This design was run with a modified .lib file in place of the original IHP SG13G2 PDK's. Gate delays, capacitances and power were changed (see the excerpt below), so these are not the results of the original IHP SG13G2. The PDK's .lef, .gds and wire RC files are unchanged.

==> src/rtl/mac_dot_seq_if.sv <==
// rtl/mac_dot_seq_if.sv - operand-pair and result handshake bundle for mac_dot_seq
interface mac_dot_seq_if #(
  parameter int VEC_LEN = 8
);
  localparam int CNT_W = $clog2(VEC_LEN + 1);

  logic             s_valid;
  logic             s_ready;
  logic [7:0]       s_a;
  logic [7:0]       s_b;
  logic             s_last;
  logic             r_valid;
  logic             r_ready;
  logic [15:0]      r_data;
  logic [CNT_W-1:0] r_len;

  modport master (
    output s_valid, s_a, s_b, s_last, r_ready,
    input  s_ready, r_valid, r_data, r_len
  );

  modport slave (
    input  s_valid, s_a, s_b, s_last, r_ready,
    output s_ready, r_valid, r_data, r_len
  );
endinterface

==> src/rtl/mac_dot_seq.sv <==
// rtl/mac_dot_seq.sv - sequencer feeding vectors of operand pairs to an external MAC
// and returning each dot product (mod 2^16) as a result beat.
module mac_dot_seq #(
  parameter  int VEC_LEN = 8,
  localparam int CNT_W   = $clog2(VEC_LEN + 1)
) (
  input  logic          clk,
  input  logic          sclr,
  mac_dot_seq_if.slave  bus,
  output logic [7:0]    mac_ina,
  output logic [7:0]    mac_inb,
  output logic          mac_sclrn,
  input  logic [15:0]   mac_out
);
  localparam logic [2:0] ST_CLEAR = 3'd0;
  localparam logic [2:0] ST_ACCUM = 3'd1;
  localparam logic [2:0] ST_DRAIN = 3'd2;
  localparam logic [2:0] ST_CAPT  = 3'd3;
  localparam logic [2:0] ST_OUT   = 3'd4;

  localparam logic [CNT_W-1:0] LAST_IDX = CNT_W'(VEC_LEN - 1);

  logic [2:0]       state;
  logic [CNT_W-1:0] cnt;

  assign bus.s_ready = (state == ST_ACCUM);

  always_ff @(posedge clk) begin
    if (sclr) begin
      state       <= ST_CLEAR;
      mac_sclrn   <= 1'b0;
      mac_ina     <= 8'd0;
      mac_inb     <= 8'd0;
      bus.r_valid <= 1'b0;
      bus.r_data  <= 16'd0;
      bus.r_len   <= '0;
      cnt         <= '0;
    end else begin
      // The MAC has no enable: zero operands are what hold its accumulator.
      mac_ina <= 8'd0;
      mac_inb <= 8'd0;
      case (state)
        ST_CLEAR: begin
          mac_sclrn <= 1'b1;
          state     <= ST_ACCUM;
        end
        ST_ACCUM: begin
          if (bus.s_valid) begin
            mac_ina <= bus.s_a;
            mac_inb <= bus.s_b;
            cnt     <= cnt + 1'b1;
            if (bus.s_last || cnt == LAST_IDX) begin
              bus.r_len <= cnt + 1'b1;
              state     <= ST_DRAIN;
            end
          end
        end
        ST_DRAIN: begin
          state <= ST_CAPT;
        end
        ST_CAPT: begin
          bus.r_data  <= mac_out;
          bus.r_valid <= 1'b1;
          state       <= ST_OUT;
        end
        ST_OUT: begin
          if (bus.r_ready) begin
            bus.r_valid <= 1'b0;
            cnt         <= '0;
            mac_sclrn   <= 1'b0;
            state       <= ST_CLEAR;
          end
        end
        default: begin
          mac_sclrn <= 1'b0;
          state     <= ST_CLEAR;
        end
      endcase
    end
  end
endmodule

==> src/flat_wrapper.sv <==
// flat-port wrapper written by rule: the top's interface ports become plain ports
module mac_dot_seq_flat 
#(
  parameter  int VEC_LEN = 8,
  localparam int CNT_W   = $clog2(VEC_LEN + 1)
)
  (clk, sclr, mac_ina, mac_inb, mac_sclrn, mac_out, bus_s_valid, bus_s_a, bus_s_b, bus_s_last, bus_r_ready, bus_s_ready, bus_r_valid, bus_r_data, bus_r_len);
  mac_dot_seq_if #(.VEC_LEN(VEC_LEN)) bus_i ();
  input  logic clk;
  input  logic sclr;
  output logic [7:0] mac_ina;
  output logic [7:0] mac_inb;
  output logic mac_sclrn;
  input  logic [15:0] mac_out;
  input wire logic [$bits(bus_i.s_valid)-1:0] bus_s_valid;
  input wire logic [$bits(bus_i.s_a)-1:0] bus_s_a;
  input wire logic [$bits(bus_i.s_b)-1:0] bus_s_b;
  input wire logic [$bits(bus_i.s_last)-1:0] bus_s_last;
  input wire logic [$bits(bus_i.r_ready)-1:0] bus_r_ready;
  output wire logic [$bits(bus_i.s_ready)-1:0] bus_s_ready;
  output wire logic [$bits(bus_i.r_valid)-1:0] bus_r_valid;
  output wire logic [$bits(bus_i.r_data)-1:0] bus_r_data;
  output wire logic [$bits(bus_i.r_len)-1:0] bus_r_len;
  assign bus_i.s_valid = bus_s_valid;
  assign bus_i.s_a = bus_s_a;
  assign bus_i.s_b = bus_s_b;
  assign bus_i.s_last = bus_s_last;
  assign bus_i.r_ready = bus_r_ready;
  assign bus_s_ready = bus_i.s_ready;
  assign bus_r_valid = bus_i.r_valid;
  assign bus_r_data = bus_i.r_data;
  assign bus_r_len = bus_i.r_len;
  mac_dot_seq #(.VEC_LEN(VEC_LEN)) u_core (.clk(clk), .sclr(sclr), .bus(bus_i), .mac_ina(mac_ina), .mac_inb(mac_inb), .mac_sclrn(mac_sclrn), .mac_out(mac_out));
endmodule
==> config.mk <==
export PLATFORM = ihp-sg13g2
export DESIGN_NAME = mac_dot_seq_flat
export DESIGN_NICKNAME = d
export VERILOG_FILES = /design/src/rtl/mac_dot_seq_if.sv /design/src/rtl/mac_dot_seq.sv /design/src/flat_wrapper.sv
export SDC_FILE = /design/constraint.sdc
export NUM_CORES = 1
export LEC_CHECK = 0
export BUFFER_PORTS_ARGS = -buffer_cell sg13g2_buf_2
export CAP_MARGIN = 20
export CORE_MARGIN = 24
export CORE_UTILIZATION = 45
export CTS_CLUSTER_DIAMETER = 200
export CTS_CLUSTER_SIZE = 8
export DETAILED_ROUTE_END_ITERATION = 10
export GPL_TIMING_DRIVEN = 0
export LIB_FILES = /design/modified/sg13g2_stdcell_typ_1p20V_25C.lib
export PLACE_DENSITY = 0.79
export SLEW_MARGIN = 20
export SYNTH_ARGS = -nofsm -noshare
export SYNTH_HDL_FRONTEND = slang
export SYNTH_SLANG_ARGS = --single-unit
export TNS_END_PERCENT = 20
==> constraint.sdc <==
create_clock -name clk -period 2.4 [get_ports clk]
set_input_delay 0.12 -clock clk [delete_from_list [all_inputs] [get_ports clk]]
set_output_delay 0.12 -clock clk [all_outputs]
set_load 0.01 [all_outputs]
==> ihp-sg13g2_excerpts/config.mk <==
# From ihp-sg13g2/config.mk (excerpt)
# The design's config.mk overrides what is set with ?=.
export DONT_USE_CELLS += \
sg13g2_lgcp_1 \
sg13g2_sighold \
sg13g2_slgcp_1 \
sg13g2_dfrbp_2
export IO_PLACER_V ?= Metal2
export IO_PLACER_H ?= Metal3
export MIN_ROUTING_LAYER    ?= Metal2
export MAX_ROUTING_LAYER    ?= Metal5
==> ihp-sg13g2_excerpts/tech.lef <==
# From ihp-sg13g2/lef/sg13g2_tech.lef (excerpt)
LAYER Metal1
  TYPE ROUTING ;
  DIRECTION HORIZONTAL ;
  PITCH 0.42 ;
  WIDTH 0.16 ;
END Metal1
LAYER Metal2
  TYPE ROUTING ;
  DIRECTION VERTICAL ;
  PITCH 0.48 ;
  WIDTH 0.20 ;
END Metal2
LAYER Metal3
  TYPE ROUTING ;
  DIRECTION HORIZONTAL ;
  PITCH 0.42 ;
  WIDTH 0.20 ;
END Metal3
LAYER Metal4
  TYPE ROUTING ;
  DIRECTION VERTICAL ;
  PITCH 0.48 ;
  WIDTH 0.20 ;
END Metal4
LAYER Metal5
  TYPE ROUTING ;
  DIRECTION HORIZONTAL ;
  PITCH 0.42 ;
  WIDTH 0.20 ;
END Metal5
# From ihp-sg13g2/lef/sg13g2_stdcell.lef (excerpt)
SITE CoreSite
  CLASS CORE ;
  SIZE 0.48 BY 3.78 ;
END CoreSite
==> ihp-sg13g2_excerpts/setRC.tcl <==
# From ihp-sg13g2/setRC.tcl (excerpt)
# Resistance in kohm and capacitance in pF, per um of wire. Final timing uses extracted values instead.
set_layer_rc -layer Metal2 -resistance 2.53519E-03 -capacitance 1.69121E-04
set_layer_rc -layer Metal3 -resistance 1.54329E-03 -capacitance 1.82832E-04
set_layer_rc -layer Metal4 -resistance 6.31424E-04 -capacitance 1.66454E-04
set_layer_rc -layer Metal5 -resistance 6.84051E-04 -capacitance 8.57431E-05
set_wire_rc -signal -resistance 2.07259E-03 -capacitance 1.73072E-04
set_wire_rc -clock -resistance 2.48603E-03 -capacitance 1.44812E-04
==> ihp-sg13g2_excerpts/modified/cells.lib <==
/* Modified .lib (not the original IHP SG13G2 values) */
/* An excerpt, not the whole library; the values are the modified ones that the flow read. It holds,
   for a selection of cell families, the type with the most total area after synthesis of run 1.
   Some cells of the worst setup path after synthesis of run 1 are included. Delay tables are given
   for some arcs of that path, cut to the rows and columns near its slews and loads. The other
   tables are samples, cut to their first index points. Other cells, attributes and tables are
   omitted. */
/* /design/modified/sg13g2_stdcell_typ_1p20V_25C.lib (modified) */
library (sg13g2_stdcell_typ_1p20V_25C) {
  delay_model : table_lookup;
  capacitive_load_unit (1,pf);
  leakage_power_unit : "1pW";
  time_unit : "1ns";
  voltage_unit : "1V";
  nom_voltage : 1.2;
  power_lut_template (POWER_7x7ds1) {
    variable_1 : input_transition_time;
    variable_2 : total_output_net_capacitance;
  }
  lu_table_template (TIMING_DELAY_7x7ds1) {
    variable_1 : input_net_transition;
    variable_2 : total_output_net_capacitance;
  }
  power_lut_template (passive_POWER_7x1ds1) {
    variable_1 : input_transition_time;
  }
  cell (sg13g2_a21oi_1) {
    area : 9.072;
    cell_leakage_power : 154.544;
    pin (Y) {
      direction : "output";
      function : "!((A1*A2)+B1)";
      timing () {
        related_pin : "A1";
        timing_sense : negative_unate;
        timing_type : combinational;
        cell_rise (TIMING_DELAY_7x7ds1) {
          index_1 ("0.0186, 0.0966, 0.174");
          index_2 ("0.001, 0.0234");
          values ( \
            "0.0258006, 0.0982867", \
            "0.0399563, 0.116139", \
            "0.0477051, 0.131149" \
          );
        }
      }
      internal_power () {
        related_pin : "B1";
        rise_power (POWER_7x7ds1) {
          index_1 ("0.0186, 0.0966");
          index_2 ("0.001, 0.0234, 0.039");
          values ( \
            "0.00110239, 0.00132234, 0.00130205", \
            "0.00107317, 0.00120001, 0.00122361" \
          );
        }
      }
    }
    pin (A1) {
      direction : "input";
      capacitance : 0.00346601;
    }
    pin (A2) {
      direction : "input";
      capacitance : 0.00350691;
    }
    pin (B1) {
      direction : "input";
      capacitance : 0.00331003;
    }
  }
  cell (sg13g2_and2_1) {
    area : 9.072;
    cell_leakage_power : 156.875;
    pin (X) {
      direction : "output";
      function : "(A*B)";
      timing () {
        related_pin : "B";
        timing_sense : positive_unate;
        timing_type : combinational;
        cell_rise (TIMING_DELAY_7x7ds1) {
          index_1 ("0.0186, 0.0966");
          index_2 ("0.001, 0.0234, 0.039");
          values ( \
            "0.0467705, 0.0922066, 0.120976", \
            "0.0671761, 0.113133, 0.14194" \
          );
        }
      }
    }
    pin (A) {
      direction : "input";
      capacitance : 0.00294937;
    }
    pin (B) {
      direction : "input";
      capacitance : 0.0029419;
    }
  }
  cell (sg13g2_buf_8) {
    area : 23.5872;
    cell_leakage_power : 755.032;
    pin (X) {
      direction : "output";
      function : "A";
      timing () {
        related_pin : "A";
        timing_sense : positive_unate;
        timing_type : combinational;
        cell_rise (TIMING_DELAY_7x7ds1) {
          index_1 ("0.174, 0.3294");
          index_2 ("0.001, 0.1872");
          values ( \
            "0.117093, 0.192313", \
            "0.152306, 0.231944" \
          );
        }
        cell_fall (TIMING_DELAY_7x7ds1) {
          index_1 ("0.0186, 0.0966");
          index_2 ("0.001, 0.1872");
          values ( \
            "0.0624104, 0.127298", \
            "0.099196, 0.165281" \
          );
        }
      }
    }
    pin (A) {
      direction : "input";
      capacitance : 0.00890841;
    }
  }
  cell (sg13g2_dfrbpq_1) {
    area : 48.9888;
    cell_leakage_power : 561.568;
    pin (Q) {
      direction : "output";
      function : "IQ";
      timing () {
        related_pin : "CLK";
        timing_sense : non_unate;
        timing_type : rising_edge;
        cell_fall (TIMING_DELAY_7x7ds1) {
          index_1 ("0.0186, 0.0966");
          index_2 ("0.001, 0.0234, 0.039");
          values ( \
            "0.154285, 0.209118, 0.243731", \
            "0.191894, 0.246853, 0.281603" \
          );
        }
      }
    }
    pin (CLK) {
      direction : "input";
      capacitance : 0.0026312;
      internal_power () {
        rise_power (passive_POWER_7x1ds1) {
          index_1 ("0.0186, 0.0966");
          values ( \
            "0.0079537, 0.00767556" \
          );
        }
      }
    }
    pin (D) {
      direction : "input";
      capacitance : 0.00134864;
    }
    pin (RESET_B) {
      direction : "input";
      capacitance : 0.00483233;
    }
    ff (IQ,IQN) {
      clear : "RESET_B'";
      clocked_on : "CLK";
      next_state : "D";
    }
  }
  cell (sg13g2_inv_1) {
    area : 5.4432;
    cell_leakage_power : 69.9336;
    pin (Y) {
      direction : "output";
      function : "!(A)";
      timing () {
        related_pin : "A";
        timing_sense : negative_unate;
        timing_type : combinational;
        cell_rise (TIMING_DELAY_7x7ds1) {
          index_1 ("0.0186, 0.0966");
          index_2 ("0.001, 0.0234");
          values ( \
            "0.0211816, 0.0874438", \
            "0.0410284, 0.1312" \
          );
        }
      }
    }
    pin (A) {
      direction : "input";
      capacitance : 0.00341227;
    }
  }
  cell (sg13g2_mux2_1) {
    area : 18.144;
    cell_leakage_power : 322.704;
    pin (X) {
      direction : "output";
      function : "(!S*A0)+(S*A1)";
      timing () {
        related_pin : "A0";
        timing_sense : positive_unate;
        timing_type : combinational;
        cell_rise (TIMING_DELAY_7x7ds1) {
          index_1 ("0.0186, 0.0966");
          index_2 ("0.001, 0.0234, 0.039");
          values ( \
            "0.06221, 0.117818, 0.152772", \
            "0.0901744, 0.146045, 0.181074" \
          );
        }
      }
    }
    pin (A0) {
      direction : "input";
      capacitance : 0.00269713;
    }
    pin (A1) {
      direction : "input";
      capacitance : 0.00279807;
    }
    pin (S) {
      direction : "input";
      capacitance : 0.0048988;
    }
  }
  cell (sg13g2_nand2_1) {
    area : 7.2576;
    cell_leakage_power : 77.1833;
    pin (Y) {
      direction : "output";
      function : "!(A*B)";
      timing () {
        related_pin : "A";
        timing_sense : negative_unate;
        timing_type : combinational;
        cell_rise (TIMING_DELAY_7x7ds1) {
          index_1 ("0.0186, 0.0966, 0.174");
          index_2 ("0.001, 0.0234, 0.039");
          values ( \
            "0.0120405, 0.046036, 0.0689509", \
            "0.023164, 0.0686419, 0.0923742", \
            "0.028715, 0.0865532, 0.11312" \
          );
        }
      }
      internal_power () {
        related_pin : "B";
        rise_power (POWER_7x7ds1) {
          index_1 ("0.0186, 0.0966, 0.174");
          index_2 ("0.001, 0.0234, 0.039");
          values ( \
            "0.00166879, 0.00179501, 0.0017739", \
            "0.00153828, 0.00167855, 0.001683", \
            "0.00163781, 0.0016258, 0.00165754" \
          );
        }
      }
    }
    pin (A) {
      direction : "input";
      capacitance : 0.00259734;
    }
    pin (B) {
      direction : "input";
      capacitance : 0.00268031;
    }
  }
  cell (sg13g2_nor3_1) {
    area : 9.072;
    cell_leakage_power : 189.217;
    pin (Y) {
      direction : "output";
      function : "!(A+B+C)";
    }
    pin (A) {
      direction : "input";
      capacitance : 0.00270988;
    }
    pin (B) {
      direction : "input";
      capacitance : 0.00272003;
    }
    pin (C) {
      direction : "input";
      capacitance : 0.00260888;
    }
  }
  cell (sg13g2_nor4_2) {
    area : 21.7728;
    pin (Y) {
      direction : "output";
      function : "!(A+B+C+D)";
      timing () {
        related_pin : "B";
        timing_sense : negative_unate;
        timing_type : combinational;
        cell_rise (TIMING_DELAY_7x7ds1) {
          index_1 ("0.0186, 0.0966");
          index_2 ("0.001, 0.0468");
          values ( \
            "0.0904417, 0.324028", \
            "0.112006, 0.346722" \
          );
        }
      }
    }
    pin (A) {
      direction : "input";
      capacitance : 0.00518299;
    }
    pin (B) {
      direction : "input";
      capacitance : 0.00514544;
    }
    pin (C) {
      direction : "input";
      capacitance : 0.00510485;
    }
    pin (D) {
      direction : "input";
      capacitance : 0.00498057;
    }
  }
  cell (sg13g2_o21ai_1) {
    area : 9.072;
    cell_leakage_power : 169.698;
    pin (Y) {
      direction : "output";
      function : "!((A1+A2)*B1)";
      timing () {
        related_pin : "A1";
        timing_sense : negative_unate;
        timing_type : combinational;
        cell_rise (TIMING_DELAY_7x7ds1) {
          index_1 ("0.0186, 0.0966, 0.174");
          index_2 ("0.001, 0.0234");
          values ( \
            "0.0360944, 0.120759", \
            "0.0514881, 0.138257", \
            "0.0614974, 0.153233" \
          );
        }
      }
    }
    pin (A1) {
      direction : "input";
      capacitance : 0.00286582;
    }
    pin (A2) {
      direction : "input";
      capacitance : 0.00283951;
    }
    pin (B1) {
      direction : "input";
      capacitance : 0.00272819;
    }
  }
  cell (sg13g2_tiehi) {
    area : 7.2576;
    cell_leakage_power : 98.7124;
    pin (L_HI) {
      direction : "output";
      function : "1";
    }
  }
  cell (sg13g2_xnor2_1) {
    area : 14.5152;
    cell_leakage_power : 257.092;
    pin (Y) {
      direction : "output";
      function : "!(A^B)";
      timing () {
        related_pin : "A";
        timing_sense : non_unate;
        timing_type : combinational;
        cell_rise (TIMING_DELAY_7x7ds1) {
          index_1 ("0.0186, 0.0966");
          index_2 ("0.001, 0.0234, 0.039");
          values ( \
            "0.0511323, 0.17523, 0.259766", \
            "0.0770215, 0.205468, 0.290346" \
          );
        }
      }
    }
    pin (A) {
      direction : "input";
      capacitance : 0.00663371;
    }
    pin (B) {
      direction : "input";
      capacitance : 0.00600421;
    }
  }
}
Results with the modified .lib:
# After elaboration in Yosys (flattened, before gate mapping)
# Cells that the tools add are included.
# W data, S select, Z words.
# op_classes
add_sub_neg,1
n_eq_ne,8
n_reduce_logical,11
bitwise_logic,3
mux,10
# op_table
op,count
$pmux W3 S5,1
$mux W3,3
$reduce_and A3 Y1,3
$mux W4,2
$pmux W4 S2,1
$eq A3 B2 Y1 const B,2
$reduce_or A3 Y1,2
$add A4 B1 Y4 const B,1
$eq A4 B3 Y1 const B,1
$ne A2 B2 Y1 const B,2
$reduce_and A2 Y1,2
$reduce_bool A2 Y1,2
$eq A3 B1 Y1 const B,1
$eq A3 B3 Y1 const B,1
$logic_not A3 Y1,1
$not A1 Y1,3
$pmux W1 S3,1
$ne A2 B1 Y1 const B,1
$pmux W1 S2,1
$logic_or A1 B1 Y1,1
$mux W1,1
# word_totals
wordCells,41
reg_bits,45

# Longest topological paths before layout
# Gate-level depths: netlist of run 1.
# logic_depth
ltp_word,5
mapped_depth,6
mapped_depth_nobuf,4

# Worst setup path after synthesis of run 1
# No wires, ideal clock.
# synth_timing
kind,register to register
start,register u_core.state[1]
end,register u_core.mac_ina[2]
setup_ns,0.114
slack_ns,1.578
stages_incl_launch_ff,5
synth_period_minus_slack_ns,0.822
arrival_time_ns,0.708
path_buffers,2
path_cell_list,dfrbpq_1 > buf_8 > nor4_2 > buf_8 > and2_1
# synth_via
elab_chain_len,3
# synth_rtl
element,line,rtl
start: declaration,mac_dot_seq.sv:23,logic [2:0] state;
start signal: assignment,mac_dot_seq.sv:30,state <= ST_CLEAR;
start signal: assignment,mac_dot_seq.sv:45,state <= ST_ACCUM;
start signal: assignment,mac_dot_seq.sv:54,state <= ST_DRAIN;
$eq A3 B1 Y1,mac_dot_seq.sv:42,case (state)
$not A1 Y1 (no line),n/a,
$reduce_or A3 Y1 (no line),n/a,
end signal: assignment,mac_dot_seq.sv:49,mac_ina <= bus.s_a;
end: declaration,mac_dot_seq.sv:10,"output logic [7:0] mac_ina,"
# Every way passes these cells.
# A chain may end at the register's enable or synchronous reset.

# Final worst setup path of run 1
# layout_timing
start,register u_core.state[1]
end,register u_core.mac_ina[5]
# The elaborated chain is that of the path after synthesis.

# Cells and area after synthesis of run 1, for the excerpt's cell types
# synth_cells_by_type
cell_type,count,total_area_um2
dfrbpq_1,45,2204.5
nand2_1,39,283.0
a21oi_1,26,235.9
and2_1,19,172.4
nor3_1,11,99.8
buf_8,3,70.8
o21ai_1,7,63.5
inv_1,4,21.8
nor4_2,1,21.8
mux2_1,1,18.1
xnor2_1,1,14.5
tiehi,1,7.3
other types (11),30,281.1
total,188,3494.4

# Slew, load and delay along the worst setup path after synthesis of run 1
# No wires, ideal clock.
# synth_path_start
kind,register to register
launch_clock_arrival_ns,0.0000
# synth_arcs
cell_type,pins,edges,input_slew_ns,load_pF,cell_delay_ns,t_out_ns
dfrbpq_1,CLK->Q,rise->fall,0.0000,0.0142,0.1776,0.1776
buf_8,A->X,fall->fall,0.0523,0.0306,0.0887,0.2663
nor4_2,B->Y,fall->rise,0.0278,0.0299,0.2404,0.5067
buf_8,A->X,rise->rise,0.2605,0.0300,0.1488,0.6555
and2_1,B->X,rise->rise,0.0389,0.0013,0.0528,0.7082
# synth_path_end
arrival_time_ns,0.7082
required_ns,2.2865
slack_ns,1.5782

Results with the modified .lib:
==> results of run 1 <==
## registers in the layout (all words and copies together), names as in the netlist
signal	count
u_core.bus.r_data	16
u_core.mac_ina	8
u_core.mac_inb	8
u_core.bus.r_len	4
u_core.cnt	4
u_core.state	3
u_core.bus.r_valid	1
u_core.mac_sclrn	1
## power by group
group          total [mW]  switching (mW)  internal (mW)
combinational      0.0906          0.0502         0.0404
sequential          0.753         0.00685          0.747
clock               0.306           0.152          0.153
## critical path: stages, from the launching register on
cell,delay (ns)
dfrbpq_1,0.20
buf_8,0.09
buf_1,0.13
nor4_2,0.32
buf_8,0.16
buf_1,0.15
and2_1,0.08
## kinds of logic after synthesis
group / Yosys count / share of synthesized area, %
buf+inv: 15 / 4.36
xor+xnor: 1 / 0.415
flops: 45 / 63.1
other cells: 1 / 0.208
mux: 1 / 0.519
simple gates: 87 / 21.1
compound gates: 38 / 10.3
## layout by cell type (no fill, tap or decap)
| cell | instances |
|---|---|
| a21oi_1 | 26 |
| a221oi_1 | 1 |
| inv_1 | 4 |
| nor2b_1 | 6 |
| buf_1 | 15 |
| mux2_1 | 1 |
| nor4_1 | 1 |
| xnor2_1 | 1 |
| nand2_1 | 39 |
| nand3_1 | 1 |
| buf_2 | 79 |
| nand3b_1 | 2 |
| nor2_1 | 5 |
| dfrbpq_1 | 45 |
| nor3_1 | 11 |
| o21ai_1 | 7 |
| buf_8 | 3 |
| a22oi_1 | 3 |
| nor4_2 | 1 |
| and2_1 | 19 |
| a21o_1 | 1 |
| tiehi | 45 |
| buf_4 | 9 |
| and3_1 | 2 |
## cell type report
cell class	instances	area, um^2	area share, %
tie	45	327	6.93
multi-input combinational	127	1130	24.0
clock buffer	12	158	3.35
sequential	45	2200	46.8
inverter	4	21.8	0.462
timing repair buffer	83	738	15.7
buffer	11	131	2.77
## layer usage
| metal | vias to the layer above | global-route usage [%] | wire [um] |
|---|---|---|---|
| Metal5 | - | 0 | 0 |
| Metal4 | 0 | 0 | 128 |
| Metal3 | 29 | 7.75 | 2930 |
| Metal2 | 690 | 15.6 | 4370 |
| Metal1 | 891 | - | - |
## path summary, 6_finish.rpt
kind	end	slack, ns	cells past startpoint
setup / recovery	u_core.mac_ina[5]$_SDFF_PP0_	1.15	6
hold / removal	u_core.mac_ina[1]$_SDFF_PP0_	0.02	2
setup reg to reg	u_core.mac_ina[5]$_SDFF_PP0_	1.15	6
hold reg to reg	u_core.bus.r_data[0]$_SDFFE_PP0P_	0.25	2
## per-stage QoR
stage                     instances  power [mW]  area, um^2
after floorplan                 232       0.806        3810
after global placement          307       0.848        4490
after detailed placement        315       0.853        4550
after CTS                       327        1.16        4710
after global routing            327        1.20        4710
final                           327        1.15        4710
==> impl_metrics.yaml, run 1 <==
setup_path:
  start_kind: "register"
  cp.arrival_ns: 1.36
  required_ns: 2.51
  cp_max_fo: 8
  endpoint_kind: "register"
  cp-startpoint: "u_core.state[1]$_SDFFE_PP0P_"
  setup.worst_path.class: "register to register"
  r2r_start: "u_core.state[1]$_SDFFE_PP0P_"
synth:
  synth_cell_type_count: 23
  synthCells: 188
  post-synth-top-area-cell: "dfrbpq_1"
  synth_common_cells: "45 x dfrbpq_1, 39 x nand2_1, 26 x a21oi_1, 19 x and2_1, 11 x nor3_1"
  yosys_warnings: 1
  yosysSeqAreaShare_pct: 63.1
  dominantRegCellSynth: "dfrbpq_1"
  syn_area_per_cell_um2: 18.6
  post-synth-top-count-cell: "dfrbpq_1"
  synth.ff_latch_count: 45
  synth.top_cell.area_share_pct: 63.1
  synth_area_leaders: "dfrbpq_1 63%, nand2_1 8.1%, a21oi_1 6.7%"
  synthesis.area_um2: 3490
timing:
  setup_violations: 0
  slew_headroom_pct: 86.8
  fin_skew_ns: 0.00380
  post-route-period-util_pct: 52.2
  drv_fanout: 0
  hold-worst-slack_ns: 0.0213
  fmax_mhz: 798
  finalHoldViolCount: 0
  slew_violations: 0
  final.setup.tns_ns: 0
  worstMarginPinSlew_ns: 0.330
  layout_setup_ws_ns: 1.15
  grt_setup_unrepaired: "no"
  fin_crit_ns: 1.25
floorplan:
  die_y_um: 136
  ios: 76
  start_util_pct: 47.8
  dieArea_um2: 18500
  die_w_um: 136
  rows: 22
  coreArea_um2: 7300
  taps: 0
global_routing:
  grt_pass1_vias: 1662
  track_usage_pct: 5.60
  grt_pass1_wl_um: 11100
  grt_max_degree: 9
  antenna_found_initial: 0
  overflow: 0
routing:
  drt-wirelength-per-cell_um: 22.7
  first_pass_iters: 4
  vias: 1610
  drc: 0
  vias_per_cell: 4.92
  ant_nets: 0
  wl_um: 7430
  drt-initial-drc-count: 115
layout:
  syn_to_final_growth_pct: 34.8
  fillers: 408
  final_nets: 363
  post-route-util_pct: 64.5
  drive_above_1_share_pct: 28.1
  antenna_cells: 0
power:
  power_density_nw_per_um2: 244
  max-vdd-ir-drop_mv: 3.67
  p_leak_nw: 277
cts:
  cts.repair.resized: 0
  cts_setup_buffers: 0
  cts_sinks: 45
  postCtsHoldBufs: 0
  cts_tree: "built"
  worstSkewPairLatency_ns: 0.22
  root_buffer: "buf_4"
  path_clk_slew_ns: 0.04
  cts_max_level: 3
  cts_buffers: 9
  clockBufferDepth: 2
status:
  outcome: "completed"
placed_design:
  hpwl_um: 6270
  io_buffers: 75
  place_ws_ns: 1.13
  gp_congestion: 0.504
worst_hold_path:
  holdCritPathClass: "input pin to register"
  min_from: "bus_s_a[1]"
run:
  drv_cap: 0
(Power assumes the default switching activity.)
==> run 2, diff against run 1 <==
==> constraint.sdc (replaced) <==
create_clock -name clk -period 1.2 [get_ports clk]
set_input_delay 0.06 -clock clk [delete_from_list [all_inputs] [get_ports clk]]
set_output_delay 0.06 -clock clk [all_outputs]
set_load 0.01 [all_outputs]
Results with the modified .lib:
==> run 2 against run 1 <==
Sequential share of layout area shrank 4.9 points. Clock power increased by 99%. Count of clock-buffer cells in the layout unchanged. Combinational power rose to 2.7 times the previous value. Critical endpoint is now u_core.mac_ina[3]$_SDFF_PP0_. Largest power group unchanged.
==> impl_metrics.yaml, run 2 (synthesis results as in run 1) <==
layout:
  layout_commonest_cell: "buf_2"
  stdcell_count: 361
  mostFrequentLayoutCells: "79 x buf_2, 45 x tiehi, 44 x dfrbpq_1"
  antenna_cells: 0
  syn_to_final_growth_pct: 50.5
  final_nets: 397
  fin_area_um2: 5260
  drive_above_1_share_pct: 26.0
  regMostFlops: "u_core.bus.r_data"
  largest_reg_flops: 16
  largest_registers: "u_core.bus.r_data x16, u_core.mac_ina x8, u_core.mac_inb x8"
setup_path:
  cp_max_fo: 8
  cp-startpoint: "u_core.state[0]$_SDFFE_PP0P_"
  setup.worst_path.class: "register to register"
  required_ns: 1.31
  start_kind: "register"
  cp.arrival_ns: 1.22
  endpoint_kind: "register"
  r2r_start: "u_core.state[0]$_SDFFE_PP0P_"
  regToRegSetupSlack_ns: 0.09
power:
  power_density_nw_per_um2: 449
  max-vdd-ir-drop_mv: 7.35
  p_int_mw: 1.94
  sw_frac_of_total_pct: 18.1
  p_leak_nw: 235
  fin_total_pwr_mw: 2.36
  pwr-share-seq_pct: 63.7
  p_comb_share_pct: 10.4
  switching_power_mw: 0.429
  pwr-share-clk_pct: 25.8
timing:
  finalHoldViolCount: 0
  drv_fanout: 0
  slew_violations: 0
  layout_setup_ws_ns: 0.0853
  fin_skew_ns: 0.00324
  setup_violations: 0
  post-route-period-util_pct: 92.9
  grt_setup_unrepaired: "no"
  worstMarginPinSlew_ns: 0.186
  fmax_mhz: 897
  hold-worst-slack_ns: 0.0223
  fin_crit_ns: 1.11
  slew_headroom_pct: 92.6
floorplan:
  rows: 22
  taps: 0
  coreArea_um2: 7300
  dieArea_um2: 18500
  ios: 76
  die_y_um: 136
  die_w_um: 136
  start_util_pct: 47.8
routing:
  vias_per_cell: 4.84
  vias: 1746
  first_pass_iters: 4
  ant_nets: 0
  dr_wl_metal4_um: 139
  dr.max_layer_used: "Metal4"
  wl_um: 7980
  drt-wirelength-per-cell_um: 22.1
  drc: 0
  dr_wl_metal3_um: 3040
  drt-initial-drc-count: 115
  drt-metal2-wl_um: 4810
global_routing:
  grt_max_degree: 9
  grt_pass1_vias: 1814
  grt_pass1_wl_um: 12000
  overflow: 0
  track_usage_pct: 6.02
  antenna_found_initial: 0
worst_hold_path:
  min_from: "bus_r_ready"
  holdCritPathClass: "input pin to register"
cts:
  cts_buffers: 9
  root_buffer: "buf_4"
  cts_max_level: 3
  path_clk_slew_ns: 0.04
  cts_tree: "built"
  worstSkewPairLatency_ns: 0.22
  clockBufferDepth: 2
  cts_sinks: 45
placed_design:
  hpwl_um: 6270
  place_inst: 315
  io_buffers: 75
  place_ws_ns: -0.0718
  gp_congestion: 0.504
  dpl_cell_area_um2: 4550
status:
  outcome: "completed"
run:
  drv_cap: 0
-- run 2: repair_timing --
| action | CTS | global route |
|---|---|---|
| gates resized for setup | 0 | 2 |
| endpoints found under the hold margin | 33 | 0 |
| endpoints found under the setup margin | 8 | 8 |
| pin swaps | 1 | 0 |
| hold buffers | 33 | 0 |
| setup buffers | 1 | 0 |
-- run 2: per-layer routing --
| layer | track usage, % | vias to the layer above |
|---|---|---|
| Metal1 | - | 960 |
| Metal5 | 0 | - |
| Metal4 | 0 | 0 |
| Metal3 | 7.98 | 33 |
| Metal2 | 17.2 | 753 |
-- run 2: layout make-up --
| class | instances | area (um^2) |
|---|---|---|
| clock buffers | 12 | 158 |
| fillers | 355 | 2040 |
| inverters | 4 | 23.6 |
| repair buffers | 117 | 1280 |
| multi-input cells | 127 | 1130 |
| flip-flops and latches | 45 | 2210 |
| tie cells | 45 | 327 |
| plain buffers | 11 | 131 |
-- run 2: worst paths after layout --
kind,end,depth (start not counted)
hold reg to reg,u_core.bus.r_data[0]$_SDFFE_PP0P_,2
setup / recovery,u_core.mac_ina[3]$_SDFF_PP0_,7
hold / removal,u_core.state[0]$_SDFFE_PP0P_,3
setup reg to reg,u_core.mac_ina[3]$_SDFF_PP0_,7
-- run 2: stage by stage --
| step | utilization, % | TNS [ns] |
|---|---|---|
| 3_3_place_gp | 61.5 | 0 |
| 6_report | 72.0 | 0 |
| 3_5_place_dp | 62.3 | -0.486 |
| 5_1_grt | 72.0 | 0 |
| 4_1_cts | 72.0 | 0 |
| 2_1_floorplan | - | 0 |
-- run 2: worst max-delay path, stage by stage (launching register included) --
cell	delay (ns)
dfrbpq_1	0.19
buf_8	0.07
buf_1	0.14
nand2_1	0.06
nor4_2	0.18
buf_8	0.12
buf_1	0.15
and2_1	0.09
-- run 2: power groups by stage --
| stage | clock (mW) | sequential, mW | combinational (mW) |
|---|---|---|---|
| 6_report | 0.610 | 1.51 | 0.247 |
| 2_1_floorplan | 0 | 1.53 | 0.0839 |
| 3_3_place_gp | 0 | 1.52 | 0.173 |
| 5_1_grt | 0.684 | 1.51 | 0.275 |
| 4_1_cts | 0.637 | 1.51 | 0.246 |
| 3_5_place_dp | 0 | 1.52 | 0.182 |
==> run 3, diff against run 2 <==
--- a/config.mk
+++ b/config.mk
@@ -14,7 +14,9 @@
 export DETAILED_ROUTE_END_ITERATION = 10
 export GPL_TIMING_DRIVEN = 0
 export LIB_FILES = /design/modified/sg13g2_stdcell_typ_1p20V_25C.lib
+export MAX_ROUTING_LAYER = Metal4
 export PLACE_DENSITY = 0.79
+export REMOVE_ABC_BUFFERS = 1
 export SLEW_MARGIN = 20
 export SYNTH_ARGS = -nofsm -noshare
 export SYNTH_HDL_FRONTEND = slang
Results with the modified .lib:
==> run 3 against run 2 <==
Count of clock-buffer cells in the layout unchanged. Clock skew up 0.0017 ns. Utilization down 1.2 points. Global-route usage up 2.7 points. First-iteration DRC count down 42%. Maximum frequency up 3.6%. Flip-flop and latch count unchanged. Via count down 1.4%. Register-to-register slack better by 0.04 ns. Sequential share of layout area up 0.70 points. Critical endpoint is now u_core.bus.r_data[12]$_SDFFE_PP0P_. Largest power group unchanged.
==> impl_metrics.yaml, run 3 (synthesis results as in run 1) <==
floorplan:
  taps: 0
  die_y_um: 136
  die_w_um: 136
  rows: 22
  dieArea_um2: 18500
  coreArea_um2: 7300
  start_util_pct: 47.8
  ios: 76
setup_path:
  regToRegSetupSlack_ns: 0.12
  required_ns: 1.30
  cpMaxStageDelayCell: "dfrbpq_1"
  start_kind: "register"
  cp.arrival_ns: 1.18
  crit_top_cell: "buf_1"
  setup.worst_path.class: "register to register"
  r2r-end: "u_core.bus.r_data[12]$_SDFFE_PP0P_"
  r2r_start: "u_core.state[2]$_SDFFE_PP0P_"
  endpoint_kind: "register"
  r2r_cells: 6
  cp_max_fo: 8
  path_cells: "inv_1 > and3_1 > buf_1 > buf_1 > nand2_1 > a21oi_1"
  slowest_delay_ns: 0.24
worst_hold_path:
  holdPathStages: 3
  holdCritPathClass: "input pin to register"
  min_to: "u_core.state[0]$_SDFFE_PP0P_"
  min_from: "bus_r_ready"
timing:
  setup_violations: 0
  hold-worst-slack_ns: 0.0335
  slew_headroom_pct: 93.2
  fin_skew_ns: 0.00498
  slew_violations: 0
  fin_crit_ns: 1.08
  worstMarginPinSlew_ns: 0.171
  fmax_mhz: 929
  layout_setup_ws_ns: 0.124
  post-route-period-util_pct: 89.7
  grt_setup_unrepaired: "no"
  drv_fanout: 0
  finalHoldViolCount: 0
layout:
  syn_to_final_growth_pct: 47.9
  largest_registers: "u_core.bus.r_data x16, u_core.mac_ina x8, u_core.mac_inb x8"
  mostFrequentLayoutCells: "78 x buf_2, 45 x dfrbpq_1, 45 x tiehi"
  layout_commonest_cell: "buf_2"
  stdcell_count: 356
  antenna_cells: 0
  drive_above_1_share_pct: 24.7
  post-route-util_pct: 70.8
  final_nets: 392
  regMostFlops: "u_core.bus.r_data"
  largest_reg_flops: 16
  fillers: 337
cts:
  root_buffer: "buf_4"
  worstSkewPairLatency_ns: 0.22
  cts_sinks: 45
  path_clk_slew_ns: 0.04
  cts_buffers: 9
  cts.repair.resized: 0
  cts_max_level: 3
  cts_tree: "built"
  clockBufferDepth: 2
power:
  sw_frac_of_total_pct: 18.7
  pwr-share-clk_pct: 26.3
  pwr-share-seq_pct: 63.6
  p_leak_nw: 251
  fin_total_pwr_mw: 2.37
  switching_power_mw: 0.443
  max-vdd-ir-drop_mv: 6.65
  p_comb_share_pct: 10.1
  power_density_nw_per_um2: 458
  p_int_mw: 1.92
global_routing:
  grt_pass1_wl_um: 12500
  grt_pass1_vias: 1793
  grt_max_degree: 9
  overflow: 0
  antenna_found_initial: 0
  track_usage_pct: 8.76
run:
  drv_cap: 0
routing:
  vias: 1721
  wl_um: 8490
  drt-initial-drc-count: 67
  first_pass_iters: 4
  vias_per_cell: 4.83
  drt-wirelength-per-cell_um: 23.9
  drc: 0
  ant_nets: 0
status:
  outcome: "completed"
placed_design:
  io_buffers: 75
  place_inst: 311
  gp_congestion: 0.640
  hpwl_um: 6230
  place_ws_ns: -0.0865
-- run 3: layout make-up --
cell class,count,area [um^2],share of cell area [%]
Sequential cell,45,2200,42.6
Timing Repair Buffer,123,1330,25.7
Multi-Input combinational cell,127,1130,21.9
Tie cell,45,327,6.32
Clock buffer,12,158,3.05
Inverter,4,21.8,0.421
-- run 3: worst max-delay path, delay by kind of cell (launching register included) --
kind	cells	cell delay (ns)
flops	1	0.24
buf+inv	3	0.50
simple gates	2	0.16
compound gates	1	0.04
-- run 3: what timing repair did --
item                                    in CTS  in global routing
hold buffers                                33                  0
endpoints found under the setup margin       0                  0
setup buffers                                0                  0
endpoints found under the hold margin       33                  0
-- run 3: worst max-delay path by stage --
stage | from | endpoint | slack [ns]
finish | u_core.state[2]$_SDFFE_PP0P_ | u_core.bus.r_data[12]$_SDFFE_PP0P_ | 0.12
global route | u_core.state[2]$_SDFFE_PP0P_ | u_core.bus.r_data[0]$_SDFFE_PP0P_ | 0.004
CTS | u_core.state[0]$_SDFFE_PP0P_ | u_core.bus.r_data[12]$_SDFFE_PP0P_ | 0.11
detailed placement | sclr | u_core.mac_inb[5]$_SDFF_PP0_ | -0.09
global placement | sclr | u_core.mac_inb[1]$_SDFF_PP0_ | 0.12
floorplan | u_core.state[1]$_SDFFE_PP0P_ | u_core.mac_ina[0]$_SDFF_PP0_ | 0.38
-- run 3: stage by stage --
stage	TNS, ns	area (um^2)
2_1_floorplan	0	3680
3_3_place_gp	0	4360
3_5_place_dp	-0.694	4470
4_1_cts	0	5170
5_1_grt	0	5170
6_report	0	5170
-- run 3: power groups by stage --
stage / Clock [mW] / Sequential [mW] / Combinational (mW)
floorplan: 0 / 1.53 / 0.0603
global placement: 0 / 1.53 / 0.152
detailed placement: 0 / 1.52 / 0.171
CTS: 0.645 / 1.51 / 0.235
global route: 0.703 / 1.51 / 0.263
finish: 0.624 / 1.51 / 0.238
-- run 3: per-layer routing --
| layer | part of all wire, % | wire length, um | global-route usage, % |
|---|---|---|---|
| Metal2 | 58 | 4900 | 16.9 |
| Metal3 | 40 | 3400 | 9.00 |
| Metal4 | 2.3 | 193 | 0.304 |
| Metal5 | 0 | 0 | - |
